### config.mk
export PLATFORM = ihp-sg13g2
export DESIGN_NAME = apb_ucpd_tx_enc
export DESIGN_NICKNAME = d
export VERILOG_FILES = /design/src/rtl/apb_ucpd_tx_enc.sv
export SDC_FILE = /design/constraint.sdc
export NUM_CORES = 1
export LEC_CHECK = 0
export BUFFER_PORTS_ARGS = -buffer_cell sg13g2_buf_2
export CAP_MARGIN = 20
export CORE_MARGIN = 30
export CORE_UTILIZATION = 54
export CTS_CLUSTER_DIAMETER = 30
export DETAILED_ROUTE_END_ITERATION = 8
export PLACE_DENSITY = 0.86
export SLEW_MARGIN = 0
export SYNTH_ARGS = -nofsm -noshare
export SYNTH_HDL_FRONTEND = slang
export SYNTH_SLANG_ARGS = --single-unit
### constraint.sdc
create_clock -name ic_clk -period 1.65 [get_ports ic_clk]
set_input_delay 0.33 -clock ic_clk [delete_from_list [all_inputs] [get_ports ic_clk]]
set_output_delay 0.33 -clock ic_clk [all_outputs]
set_load 0.005 [all_outputs]
### src/rtl/apb_ucpd_tx_enc.sv
// USB-PD TX symbol encoder: preamble, SOP ordered set, 4b5b payload, CRC-32 and EOP serialisation.
// Define UCPD_TX_BIST_EN to build in the BIST carrier (mode 2) generator.
module apb_ucpd_tx_enc #(
  parameter int unsigned PRE_LEN  = 64,
  parameter logic [31:0] CRC_INIT = 32'hFFFF_FFFF
) (
  input  logic        ic_clk,
  input  logic        ic_rst_n,
  input  logic        ucpden,
  input  logic        bit_clk_red,
  input  logic        pre_en,
  input  logic        sop_en,
  input  logic        data_en,
  input  logic        crc_en,
  input  logic        eop_en,
  input  logic        wait_en,
  input  logic        bist_en,
  input  logic        txfifo_ld_en,
  input  logic [7:0]  tx_byte,
  input  logic [19:0] tx_ordset,
  output logic        tx_bit,
  output logic [31:0] tx_crc,
  output logic        tx_bit_vld
);

  typedef enum logic [2:0] {
    PH_IDLE, PH_PRE, PH_SOP, PH_DATA, PH_CRC, PH_EOP, PH_BIST
  } phase_e;

  localparam logic [4:0]  EOP_SYM  = 5'b01101;
  localparam logic [31:0] CRC_POLY = 32'hEDB8_8320;

  function automatic logic [4:0] enc_4b5b(input logic [3:0] nib);
    logic [4:0] code;
    case (nib)
      4'h0: code = 5'b11110;
      4'h1: code = 5'b01001;
      4'h2: code = 5'b10100;
      4'h3: code = 5'b10101;
      4'h4: code = 5'b01010;
      4'h5: code = 5'b01011;
      4'h6: code = 5'b01110;
      4'h7: code = 5'b01111;
      4'h8: code = 5'b10010;
      4'h9: code = 5'b10011;
      4'hA: code = 5'b10110;
      4'hB: code = 5'b10111;
      4'hC: code = 5'b11010;
      4'hD: code = 5'b11011;
      4'hE: code = 5'b11100;
      default: code = 5'b11101;
    endcase
    return code;
  endfunction

  // Reflected CRC-32, one byte per call, data LSB first.
  function automatic logic [31:0] crc_byte(input logic [31:0] crc, input logic [7:0] data);
    logic [31:0] c;
    c = crc;
    for (int i = 0; i < 8; i++) begin
      if (c[0] ^ data[i]) c = (c >> 1) ^ CRC_POLY;
      else                c = c >> 1;
    end
    return c;
  endfunction

  function automatic logic [39:0] enc_crc(input logic [31:0] crc);
    logic [39:0] sym;
    sym = '0;
    for (int i = 0; i < 8; i++) sym[i*5 +: 5] = enc_4b5b(crc[i*4 +: 4]);
    return sym;
  endfunction

  logic [6:0]  phase_vec, phase_q;
  logic        phase_chg;
  phase_e      ph;
  // pos[5:0] is the symbol index; pos[6] only records an exhausted preamble.
  logic [6:0]  pos, pos_eff, pos_nxt;
  logic [7:0]  byte_hold;
  logic [9:0]  enc10;
  logic [39:0] enc40, crc_sym;
  logic [31:0] crc_reg;
  logic        sym_bit, ld_ok, pre_start, crc_start;

  assign phase_vec = {bist_en, wait_en, eop_en, crc_en, data_en, sop_en, pre_en};
  assign phase_chg = (phase_vec != phase_q);
  assign pos_eff   = phase_chg ? 7'd0 : pos;
  assign ld_ok     = txfifo_ld_en & (data_en | sop_en);
  assign pre_start = pre_en & ~phase_q[0];
  assign crc_start = crc_en & ~phase_q[3];
  assign enc10     = {enc_4b5b(byte_hold[7:4]), enc_4b5b(byte_hold[3:0])};
  assign crc_sym   = crc_start ? enc_crc(tx_crc) : enc40;
  assign tx_crc    = ~crc_reg;

  // NOTE: every variable written in always_comb gets a default first, so no path can infer a latch.
  always_comb begin
    ph = PH_IDLE;
    if      (pre_en)  ph = PH_PRE;
    else if (sop_en)  ph = PH_SOP;
    else if (data_en) ph = PH_DATA;
    else if (crc_en)  ph = PH_CRC;
    else if (eop_en)  ph = PH_EOP;
`ifdef UCPD_TX_BIST_EN
    else if (bist_en) ph = PH_BIST;
`endif
  end

  always_comb begin
    pos_nxt = (pos_eff == 7'h7F) ? pos_eff : pos_eff + 7'd1;
    case (ph)
      PH_DATA: pos_nxt = (pos_eff >= 7'd9) ? 7'd0 : pos_eff + 7'd1;
`ifdef UCPD_TX_BIST_EN
      PH_BIST: pos_nxt = {1'b0, pos_eff[5:0] + 6'd1};
`endif
      default: ;
    endcase
  end

  always_comb begin
    sym_bit = 1'b0;
    case (ph)
      PH_PRE:  sym_bit = (32'(pos_eff) < PRE_LEN) ? pos_eff[0] : 1'b0;
      PH_SOP:  if (pos_eff < 7'd20) sym_bit = tx_ordset[pos_eff[4:0]];
      PH_DATA: if (pos_eff < 7'd10) sym_bit = enc10[pos_eff[3:0]];
      PH_CRC:  if (pos_eff < 7'd40) sym_bit = crc_sym[pos_eff[5:0]];
      PH_EOP:  if (pos_eff < 7'd5)  sym_bit = EOP_SYM[pos_eff[2:0]];
`ifdef UCPD_TX_BIST_EN
      PH_BIST: sym_bit = ~pos_eff[0];
`endif
      default: sym_bit = 1'b0;
    endcase
  end

  // NOTE: sequential state uses non-blocking assignments so every register samples pre-edge values.
  always_ff @(posedge ic_clk or negedge ic_rst_n) begin
    if (!ic_rst_n) begin
      phase_q    <= '0;
      pos        <= '0;
      tx_bit     <= 1'b0;
      tx_bit_vld <= 1'b0;
      byte_hold  <= '0;
      crc_reg    <= CRC_INIT;
      enc40      <= '0;
    end else if (!ucpden) begin
      phase_q    <= '0;
      pos        <= '0;
      tx_bit     <= 1'b0;
      tx_bit_vld <= 1'b0;
      byte_hold  <= '0;
      crc_reg    <= CRC_INIT;
      enc40      <= '0;
    end else begin
      phase_q    <= phase_vec;
      tx_bit_vld <= (ph != PH_IDLE);

      if (bit_clk_red)    pos <= pos_nxt;
      else if (phase_chg) pos <= '0;

      if (ph == PH_IDLE)    tx_bit <= 1'b0;
      else if (bit_clk_red) tx_bit <= sym_bit;

      // A load in the same cycle as a phase change still lands; the new byte is sent next.
      if (ld_ok) begin
        byte_hold <= tx_byte;
        crc_reg   <= crc_byte(crc_reg, tx_byte);
      end else if (pre_start) begin
        crc_reg   <= CRC_INIT;
      end

      if (crc_start) enc40 <= enc_crc(tx_crc);
    end
  end

endmodule

==> results.sh, run 1 <==
export IMPL_pwr_share_seq_pct=45.5
export IMPL_drc=0
export IMPL_die_area_sq_mm=0.0418
export IMPL_clkSinkCount=96
export IMPL_layout_common_cells="buf_1 (115), dfrbpq_1 (95), buf_2 (89)"
export IMPL_netlist_area_sq_mm=0.0113
export IMPL_grt_max_degree=17
export IMPL_diodes=0
export IMPL_grt_pass1_vias=5807
export IMPL_grt_pass1_wl_mm=40.9
export IMPL_path_max_fanout=5
export IMPL_final_setup_viol_count=0
export IMPL_fanout_violations=1
export IMPL_post_place_ws_ns=-0.0848
export IMPL_syn_num_nets=802
export IMPL_largest_register_ffs=40
export IMPL_clock_fmax_mhz=643
export IMPL_switchingPower_mw=2.56
export IMPL_syn_to_final_growth_pct=17.8
export IMPL_wl_per_cell_um=29.4
export IMPL_syn_inst=762
export IMPL_drt_initial_drc_count=475
export IMPL_routed_wirelength_mm=26.9
export IMPL_period_needed_ns=1.56
export IMPL_die_w_um=204
export IMPL_hpwlAfterDp_mm=21.3
export IMPL_status="finished with violations"
export IMPL_grt_usage_pct=8.52
export IMPL_max_stage_delay_ns=0.21
export IMPL_setup_ws_ns=0.0941
export IMPL_violations="max-fanout violations"
export IMPL_clk_path_buf_depth=2
export IMPL_comb_power_share_pct=30.8
export IMPL_overflow=0
export IMPL_dieHeight_um=204
export IMPL_via_per_inst=6.68
export IMPL_hold_path_depth=2
export IMPL_cp_top_family="simple AND/OR/NAND/NOR gates"
export IMPL_final_antenna_net_count=0
export IMPL_core_rowCount=38
export IMPL_synth_avg_cell_area_sq_um=14.8
export IMPL_portBuffers=73
export IMPL_drtPass1Iterations=5
export IMPL_io_pins=74
export IMPL_wl_metal4_mm=1.90
export IMPL_power_mw=9.03
export IMPL_ys_warn_count=1
export IMPL_r2r_cells=9
export IMPL_synthDistinctLibCells=31
export IMPL_fin_worst_skew_ns=0.0111
export IMPL_wl_metal3_mm=11.2
export IMPL_finalCritPeriodShare_pct=94.3
export IMPL_antenna_found_initial=0
export IMPL_cp_depth=9
export IMPL_synth_flop_cell="dfrbpq_1"
export IMPL_rsz0062_at_grt="false"
export IMPL_start_util_pct=54.5
export IMPL_power_density_mw_per_mm2=681
export IMPL_clock_root_buffer="buf_8"
export IMPL_vdd_ir_drop_max_mv=10.5
export IMPL_holdCritPathClass="input pin to flip-flop"
export IMPL_final_max_slew_viol_count=0
export IMPL_fin_area_sq_mm=0.0133
export IMPL_power_leakage_nw=551
export IMPL_clkPwrFrac_pct=23.7
export IMPL_crit_buf_inv=1
export IMPL_path_cells="xnor2_1 > nand3_1 > buf_1 > or3_1 > mux2_1 > a22oi_1 > o21ai_1 > nand4_1 > a21oi_1"
export IMPL_worst_ep_arrival_time_ns=1.74
export IMPL_cpMaxStageDelayCell="dfrbpq_2"
export IMPL_cp_start_kind="flip-flop"
export IMPL_fin_nets=958
export IMPL_cp_end_kind="flip-flop"
export IMPL_worst_setup_path_type="flip-flop to flip-flop"
export IMPL_place_area_sq_mm=0.0125
export IMPL_cap_violations=0
export IMPL_path_clk_slew_ns=0.03
export IMPL_p_int_mw=6.47
export IMPL_max_slew_margin_rel_pct=83.4
export IMPL_cp_data_required_time_ns=1.83
export IMPL_finish_utilization_pct=64.1
export IMPL_gp_congestion=0.560
export IMPL_drt_metal2_wl_mm=13.8
export IMPL_final_common_cell="buf_1"
export IMPL_cts_tree="built"
export IMPL_finalHoldViolCount=0
export IMPL_drive_above_1_share_pct=13.2
export IMPL_synth_ff_latch_count=96
export IMPL_seq_area_frac_synth_pct=41.8
export IMPL_routed_top_layer="Metal5"
export IMPL_swShare_pct=28.3
export IMPL_clock_latency_ns=0.30
export IMPL_core_area_sq_mm=0.0207
export IMPL_well_tap_count=0
export IMPL_num_vias=6120
export IMPL_worstMarginPinSlew_ns=0.416
export IMPL_htreeDepth=4
export IMPL_cts_made_buffers=17
metal layers:
metal	vias up	global-route usage, %
Metal1	2972	-
Metal4	6	0.232
Metal3	309	12.4
Metal5	-	0
Metal2	2833	22.6
per-stage QoR:
step	TNS [ns]	hold WS, ns	cells
after floorplan	-0.0909	0.271	762
after global placement	-0.0514	0.287	898
after detailed placement	-0.182	0.292	898
after CTS	0	0.194	915
after global routing	0	0.189	916
final	0	0.220	916
Yosys cell counts, drive strengths merged, types with 3 or more instances:
cell	n	area, sq um
inv	36	196
nand3	16	145
mux4	7	267
a21oi	51	463
nand2b	13	118
nand4	8	87.1
dfrbpq	96	4700
nor4	5	54.4
and3	4	50.8
xor2	16	232
and2	13	118
nand2	65	472
nand3b	6	76.2
nor2b	7	63.5
o21ai	87	789
or2	6	54.4
and4	3	43.5
a22oi	16	174
buf	78	615
nor3	44	399
nor2	77	562
xnor2	74	1070
or4	3	43.5
mux2	8	145
a21o	7	88.9
a221oi	13	189
power groups by stage:
stage / Combinational, mW / Clock (mW) / Sequential [mW]
2_1_floorplan: 2.10 / 0 / 3.87
3_3_place_gp: 2.65 / 0 / 4.12
3_5_place_dp: 2.72 / 0 / 4.13
4_1_cts: 2.76 / 2.16 / 4.11
5_1_grt: 3.01 / 2.23 / 4.16
6_report: 2.78 / 2.14 / 4.11
logic make-up after synthesis:
| logic type | share of synthesized area, % |
|---|---|
| AO/OA/AOI/OAI | 15.1 |
| XOR/XNOR | 11.6 |
| AND/OR/NAND/NOR | 20.5 |
| buffers and inverters | 7.33 |
| flip-flops | 41.8 |
| multiplexers | 3.66 |
worst paths after layout:
path	startpoint	end	slack, ns
max	phase_q[3]	tx_bit	0.09
min in group asynchronous	ic_rst_n	crc_reg[29]	0.26
max reg2reg	phase_q[3]	tx_bit	0.09
min reg2reg	enc40[35]	enc40[35]	0.31
max in group asynchronous	ic_rst_n	enc40[15]	0.94
min	ucpden	phase_q[5]	0.22
timing repair:
item	CTS	global route
resized for setup	0	3
setup buffers	0	1
endpoints found under the setup margin	0	6
hold buffers	0	0
final cells by class:
type	instances	area, sq um
Clock buffer	17	749
Fill cell	1032	7420
Inverter	36	196
Multi-Input combinational cell	551	5740
Timing Repair Buffer	216	1880
Sequential cell	96	4700
Power figures use the tool's default switching activity.
==> run 2, diff against run 1 <==
--- a/config.mk
+++ b/config.mk
@@ -5,13 +5,14 @@
 export SDC_FILE = /design/constraint.sdc
 export NUM_CORES = 1
 export LEC_CHECK = 0
+export ABC_AREA = 1
 export BUFFER_PORTS_ARGS = -buffer_cell sg13g2_buf_2
 export CAP_MARGIN = 20
 export CORE_MARGIN = 30
 export CORE_UTILIZATION = 54
 export CTS_CLUSTER_DIAMETER = 30
 export DETAILED_ROUTE_END_ITERATION = 8
-export PLACE_DENSITY = 0.86
+export PLACE_DENSITY = 0.79
 export SLEW_MARGIN = 0
 export SYNTH_ARGS = -nofsm -noshare
 export SYNTH_HDL_FRONTEND = slang
==> run 2 against run 1 <==
  * The run ends with max-fanout violations, negative setup slack unresolved
  * Count of clock-buffer cells in the layout unchanged
  * Final area grew 3.0%
  * Sequential share of layout area decreased by 1.0 points
  * Via count up 4.1%
  * Cell count is 14% higher
  * Routed wire length grew 2.6%
  * Total power shrank 9.2%
  * Non-clock buffer count up 27
  * Clock skew shrank 0.00076 ns
  * Critical path type unchanged
  * Synthesized area is 2.8% lower
==> results.sh, run 2 <==
export IMPL_status="finished with violations"
export IMPL_violations="max-fanout violations, negative setup slack"
export IMPL_hold_path_endpoint="byte_hold[2]"
export IMPL_max_stage_delay_ns=0.19
export IMPL_grt_max_degree=17
export IMPL_ys_warn_count=1
export IMPL_synth_ff_latch_count=96
export IMPL_cts_made_buffers=17
export IMPL_via_per_inst=6.10
export IMPL_wl_per_cell_um=26.4
export IMPL_synth_top_area_cell="dfrbpq_1"
export IMPL_r2r_cells=16
export IMPL_ys_top_cells_by_area="dfrbpq_1 (43%), o21ai_1 (10%), nand2_1 (9.4%)"
export IMPL_hold_path_depth=3
export IMPL_portBuffers=73
export IMPL_final_antenna_net_count=0
export IMPL_path_max_fanout=8
export IMPL_setup_ws_ns=-0.0141
export IMPL_power_leakage_nw=472
export IMPL_num_vias=6370
export IMPL_cp_end_kind="flip-flop"
export IMPL_syn_inst=823
export IMPL_clkSinkCount=96
export IMPL_io_pins=74
export IMPL_hpwlAfterDp_mm=21.9
export IMPL_cts_tree="built"
export IMPL_final_max_slew_viol_count=0
export IMPL_fin_nets=1087
export IMPL_period_needed_ns=1.66
export IMPL_power_mw=8.20
export IMPL_clock_fmax_mhz=601
export IMPL_layoutNonFillerInstCount=1045
export IMPL_drtPass1Iterations=5
export IMPL_final_setup_viol_count=1
export IMPL_largest_register_ffs=40
export IMPL_finalCritPeriodShare_pct=101
export IMPL_worst_ep_arrival_time_ns=1.85
export IMPL_die_area_sq_mm=0.0410
export IMPL_clk_path_buf_depth=2
export IMPL_r2r_end="tx_bit"
export IMPL_gp_congestion=0.514
export IMPL_holdWs_ns=0.226
export IMPL_die_w_um=202
export IMPL_rsz0062_at_grt="true"
export IMPL_drt_initial_drc_count=418
export IMPL_crit_buf_inv=2
export IMPL_dp_cells=1015
export IMPL_drc=0
export IMPL_routed_wirelength_mm=27.6
export IMPL_start_util_pct=55.1
export IMPL_cpMaxStageDelayCell="dfrbpq_2"
export IMPL_synth_avg_cell_area_sq_um=13.3
export IMPL_clock_root_buffer="buf_8"
export IMPL_synth_commonest_cells="nand2_1 (142), o21ai_1 (125), inv_1 (104)"
export IMPL_seq_area_frac_synth_pct=43.0
export IMPL_path_clk_slew_ns=0.03
export IMPL_cpMostUsedCell="nand2_1"
export IMPL_power_density_mw_per_mm2=600
export IMPL_grt_pass1_vias=6309
export IMPL_dieHeight_um=202
export IMPL_vdd_ir_drop_max_mv=13.2
export IMPL_grt_pass1_wl_mm=41.6
export IMPL_cp_top_family="simple AND/OR/NAND/NOR gates"
export IMPL_well_tap_count=0
export IMPL_fin_worst_skew_ns=0.0103
export IMPL_worstMarginPinSlew_ns=0.341
export IMPL_path_cells="xnor2_1 > nand2_1 > nor2b_2 > nand2_2 > nor2_2 > buf_8 > buf_8 > nand3_1 > nand3_1 > nand4_1 > nand3_1 > a21oi_1 > nor2_1 > nand2_1 > nand2_1 > nand2_1"
export IMPL_antenna_found_initial=0
export IMPL_synth_flop_cell="dfrbpq_1"
export IMPL_cp_start_kind="flip-flop"
export IMPL_worst_setup_path_type="flip-flop to flip-flop"
export IMPL_clock_latency_ns=0.30
export IMPL_core_area_sq_mm=0.0199
export IMPL_overflow=0
export IMPL_holdCritPathClass="input pin to flip-flop"
export IMPL_synth_top_area_share_pct=43.0
export IMPL_core_rowCount=37
export IMPL_syn_to_final_growth_pct=24.8
export IMPL_r2r_start="phase_q[3]"
export IMPL_diodes=0
export IMPL_finalHoldViolCount=0
export IMPL_synthDistinctLibCells=25
export IMPL_fanout_violations=1
export IMPL_cap_violations=0
export IMPL_hold_start="tx_byte[2]"
export IMPL_drive_above_1_share_pct=15.4
export IMPL_cp_data_required_time_ns=1.83
export IMPL_final_common_cell="nand2_1"
export IMPL_layout_common_cells="nand2_1 (138), buf_1 (126), o21ai_1 (125)"
export IMPL_r2r_slack_ns=-0.01
export IMPL_netlist_area_sq_mm=0.0109
export IMPL_grt_usage_pct=8.77
export IMPL_syn_num_nets=863
export IMPL_max_slew_margin_rel_pct=86.4
export IMPL_synth_most_common_cell="nand2_1"
export IMPL_htreeDepth=4
-- run 2: cell types whose count changed in the layout (fill, tap and decap cells not counted), moves of 26 or more --
cell	change
nor3_1	-33
nand3_1	+33
nand2_1	+73
o21ai_1	+38
xnor2_1	-26
inv_1	+67
-- run 2: worst max-delay path by stage --
stage,startpoint,end,slack [ns],depth (start not counted)
after floorplan,sop_en,tx_bit,0.01,17
after global placement,sop_en,tx_bit,-0.21,18
after detailed placement,sop_en,tx_bit,-0.22,16
after CTS,phase_q[0],pos[0],-0.007,13
after global routing,phase_q[0],tx_bit,-0.14,18
final,phase_q[3],tx_bit,-0.01,16
-- run 2: timing repair --
item / 4_1_cts / 5_1_grt
gates resized for setup: 2 / 26
hold buffers: 0 / 0
setup buffers: 3 / 13
pin swaps: 4 / 25
setup endpoints to repair: 2 / 6
-- run 2: cell families after synthesis --
| logic type | Yosys count | share of synthesized area, % |
|---|---|---|
| flops | 96 | 43.0 |
| buf+inv | 143 | 8.27 |
| compound gates | 207 | 17.7 |
| xor+xnor | 62 | 8.22 |
| simple gates | 315 | 22.9 |
-- run 2: layer usage --
| metal | routed length, um | track usage (%) |
|---|---|---|
| Metal2 | 14100 | 21.8 |
| Metal3 | 12100 | 13.9 |
| Metal4 | 1420 | 0.222 |
| Metal5 | 25 | 0 |
-- run 2: power breakdown --
part           switching, mW  total [mW]  internal (mW)
registers              0.268        3.93           3.66
clock network          0.697        2.15           1.45
logic                   1.24        2.12          0.880
-- run 2: worst min-delay path, stage by stage --
cell,delay [ns]
buf_2,0.07
inv_1,0.03
o21ai_1,0.05
-- run 2: metrics by stage --
step	setup TNS, ns	utilization [%]	setup slack (ns)	instance area [sq um]
after CTS	-0.00736	67.7	-0.00653	13400
after global routing	-0.592	68.8	-0.138	13700
after global placement	-0.736	63.7	-0.209	12700
after floorplan	0	-	0.00992	11000
final	-0.0141	68.8	-0.0141	13700
after detailed placement	-0.868	63.7	-0.219	12700
-- run 2: cell type report --
class,instances,area [sq um]
Timing Repair Buffer,243,2230
Fill cell,1005,6210
Inverter,105,579
Sequential cell,96,4710
Clock buffer,17,749
Multi-Input combinational cell,584,5400
==> run 3, diff against run 2 <==
--- a/config.mk
+++ b/config.mk
@@ -9,10 +9,10 @@
 export BUFFER_PORTS_ARGS = -buffer_cell sg13g2_buf_2
 export CAP_MARGIN = 20
 export CORE_MARGIN = 30
-export CORE_UTILIZATION = 54
+export CORE_UTILIZATION = 64
 export CTS_CLUSTER_DIAMETER = 30
 export DETAILED_ROUTE_END_ITERATION = 8
-export PLACE_DENSITY = 0.79
+export PLACE_DENSITY = 0.88
 export SLEW_MARGIN = 0
 export SYNTH_ARGS = -nofsm -noshare
 export SYNTH_HDL_FRONTEND = slang
==> constraint.sdc (replaced) <==
create_clock -name ic_clk -period 2 [get_ports ic_clk]
set_input_delay 0.4 -clock ic_clk [delete_from_list [all_inputs] [get_ports ic_clk]]
set_output_delay 0.4 -clock ic_clk [all_outputs]
set_load 0.005 [all_outputs]
==> run 3 against run 2 <==
  * The run ends with max-fanout violations unresolved
  * Worst setup slack better by 0.21 ns
  * Critical path depth down 2
  * Maximum frequency is 7.6% lower
  * Routed wire length down 4.7%
  * Register-to-register slack gained 0.21 ns
  * Hold slack gained 0.0031 ns
  * Cell count fell by 8.0%
  * Die area down 11%
  * Highest routed layer unchanged
==> results.sh, run 3 (same netlist as run 2, synthesis figures left out) <==
export IMPL_post_cts_resized=0
export IMPL_syn_to_final_growth_pct=12.4
export IMPL_cts_made_buffers=17
export IMPL_hold_buffers=0
export IMPL_power_density_mw_per_mm2=486
export IMPL_switchingPower_mw=1.70
export IMPL_final_antenna_net_count=0
export IMPL_holdCritPathClass="input pin to flip-flop"
export IMPL_clkSinkCount=96
export IMPL_clock_latency_ns=0.34
export IMPL_worstMarginPinSlew_ns=0.356
export IMPL_postCtsSetupRepairBufs=0
export IMPL_finalHoldViolCount=0
export IMPL_die_area_sq_mm=0.0364
export IMPL_violations="max-fanout violations"
export IMPL_cap_violations=0
export IMPL_clkPwrFrac_pct=18.1
export IMPL_well_tap_count=0
export IMPL_drt_initial_drc_count=512
export IMPL_cp_data_required_time_ns=2.20
export IMPL_pwr_share_seq_pct=54.5
export IMPL_period_needed_ns=1.80
export IMPL_final_common_cell="nand2_1"
export IMPL_drc=0
export IMPL_portBuffers=73
export IMPL_wl_per_cell_um=27.3
export IMPL_final_setup_viol_count=0
export IMPL_routed_top_layer="Metal5"
export IMPL_wl_metal3_mm=11.9
export IMPL_final_max_slew_viol_count=0
export IMPL_grt_pass1_vias=6093
export IMPL_io_pins=74
export IMPL_cts_tree="built"
export IMPL_fanout_violations=1
export IMPL_core_area_sq_mm=0.0168
export IMPL_path_max_fanout=6
export IMPL_multi_input_comb_area_sq_mm=0.00534
export IMPL_grt_pass1_wl_mm=40.3
export IMPL_rsz0062_at_grt="false"
export IMPL_fin_worst_skew_ns=0.00627
export IMPL_status="finished with violations"
export IMPL_wl_metal4_mm=1.83
export IMPL_htreeDepth=4
export IMPL_num_vias=6311
export IMPL_routed_wirelength_mm=26.3
export IMPL_worst_ep_arrival_time_ns=2.00
export IMPL_drtPass1Iterations=5
export IMPL_antenna_found_initial=0
export IMPL_largest_register_ffs=40
export IMPL_finalCritPeriodShare_pct=90.0
export IMPL_clk_path_buf_depth=2
export IMPL_swShare_pct=28.5
export IMPL_die_w_um=191
export IMPL_drt_metal2_wl_mm=12.5
export IMPL_hold_start="bist_en"
export IMPL_grt_usage_pct=9.64
export IMPL_worst_setup_path_type="flip-flop to flip-flop"
export IMPL_setup_tns_ns=0
export IMPL_path_clk_slew_ns=0.04
export IMPL_comb_power_share_pct=27.4
export IMPL_num_fill_cells=759
export IMPL_cp_start_kind="flip-flop"
export IMPL_vdd_ir_drop_max_mv=5.85
export IMPL_max_slew_margin_rel_pct=85.8
export IMPL_clock_fmax_mhz=555
export IMPL_clock_root_buffer="buf_4"
export IMPL_crit_start="phase_q[3]"
export IMPL_core_rowCount=34
export IMPL_via_per_inst=6.57
export IMPL_start_util_pct=65.3
export IMPL_power_mw=5.99
export IMPL_power_leakage_nw=357
export IMPL_p_int_mw=4.28
export IMPL_layout_common_cells="nand2_1 (142), o21ai_1 (125), inv_1 (104)"
export IMPL_dieHeight_um=191
export IMPL_grt_max_degree=17
export IMPL_r2r_start="phase_q[3]"
export IMPL_hpwlAfterDp_mm=21.3
export IMPL_overflow=0
export IMPL_diodes=0
export IMPL_cp_end_kind="flip-flop"
export IMPL_layout_area_seq_sq_mm=0.00470
export IMPL_gp_congestion=0.610
export IMPL_drive_above_1_share_pct=11.1
export IMPL_fin_nets=1003
## run 3: cell types whose count changed in the layout (fill, tap and decap cells not counted), moves of 3 or more
cell,previous run,this run
buf_4,15,2
buf_16,16,0
nand2_2,7,3
a21oi_2,5,0
buf_8,13,16
buf_1,126,80
a21oi_1,52,57
nor2_2,10,6
nor2_1,67,71
nand2_1,138,142
buf_2,90,78
## run 3: layout make-up
type	instances	area share (%)
Clock buffer	17	3.18
Timing Repair Buffer	159	10.6
Sequential cell	96	38.2
Inverter	105	4.66
Multi-Input combinational cell	584	43.4
## run 3: path summary, 6_finish.rpt
path                                    to  slack [ns]  cells past startpoint
worst max-delay path                pos[1]        0.20                     14
worst min-delay path            phase_q[6]        0.23                      3
min in group asynchronous         enc40[4]        0.46                      2
worst min register to register   enc40[13]        0.30                      2
worst max register to register      pos[1]        0.20                     14
max in group asynchronous        enc40[36]        1.21                      3
## run 3: metrics by stage
step / instance area (sq um) / hold slack, ns / utilization [%] / cells / setup slack [ns]
global placement: 11900 / 0.281 / 71.0 / 944 / 0.0813
CTS: 12300 / 0.217 / 73.4 / 961 / 0.259
detailed placement: 11900 / 0.288 / 71.0 / 944 / -0.0100
finish: 12300 / 0.230 / 73.4 / 961 / 0.200
floorplan: 10900 / 0.266 / - / 823 / 0.247
global route: 12300 / 0.203 / 73.4 / 961 / 0.0390
## run 3: power groups by stage
stage	Clock, mW	Sequential, mW	Combinational, mW
after global routing	1.15	3.28	1.80
after CTS	1.08	3.25	1.62
after floorplan	0	3.17	1.13
final	1.08	3.26	1.64
after detailed placement	0	3.28	1.60
after global placement	0	3.27	1.56
## run 3: routing by layer
| metal | up-vias | GRT usage [%] |
|---|---|---|
| Metal3 | 334 | 15.5 |
| Metal4 | 6 | 0.489 |
| Metal1 | 3017 | - |
| Metal2 | 2954 | 23.5 |
| Metal5 | - | 0 |
## run 3: worst max-delay path: stages (launching register included)
cell	delay, ns
dfrbpq_1	0.21
xnor2_1	0.11
nand2_1	0.08
nor2b_2	0.10
nand3_1	0.13
buf_1	0.11
nor2_2	0.10
inv_2	0.12
nor2_2	0.09
nand2_2	0.07
nor2_2	0.09
nand3_1	0.13
nor2_2	0.14
o21ai_1	0.10
a21oi_1	0.10
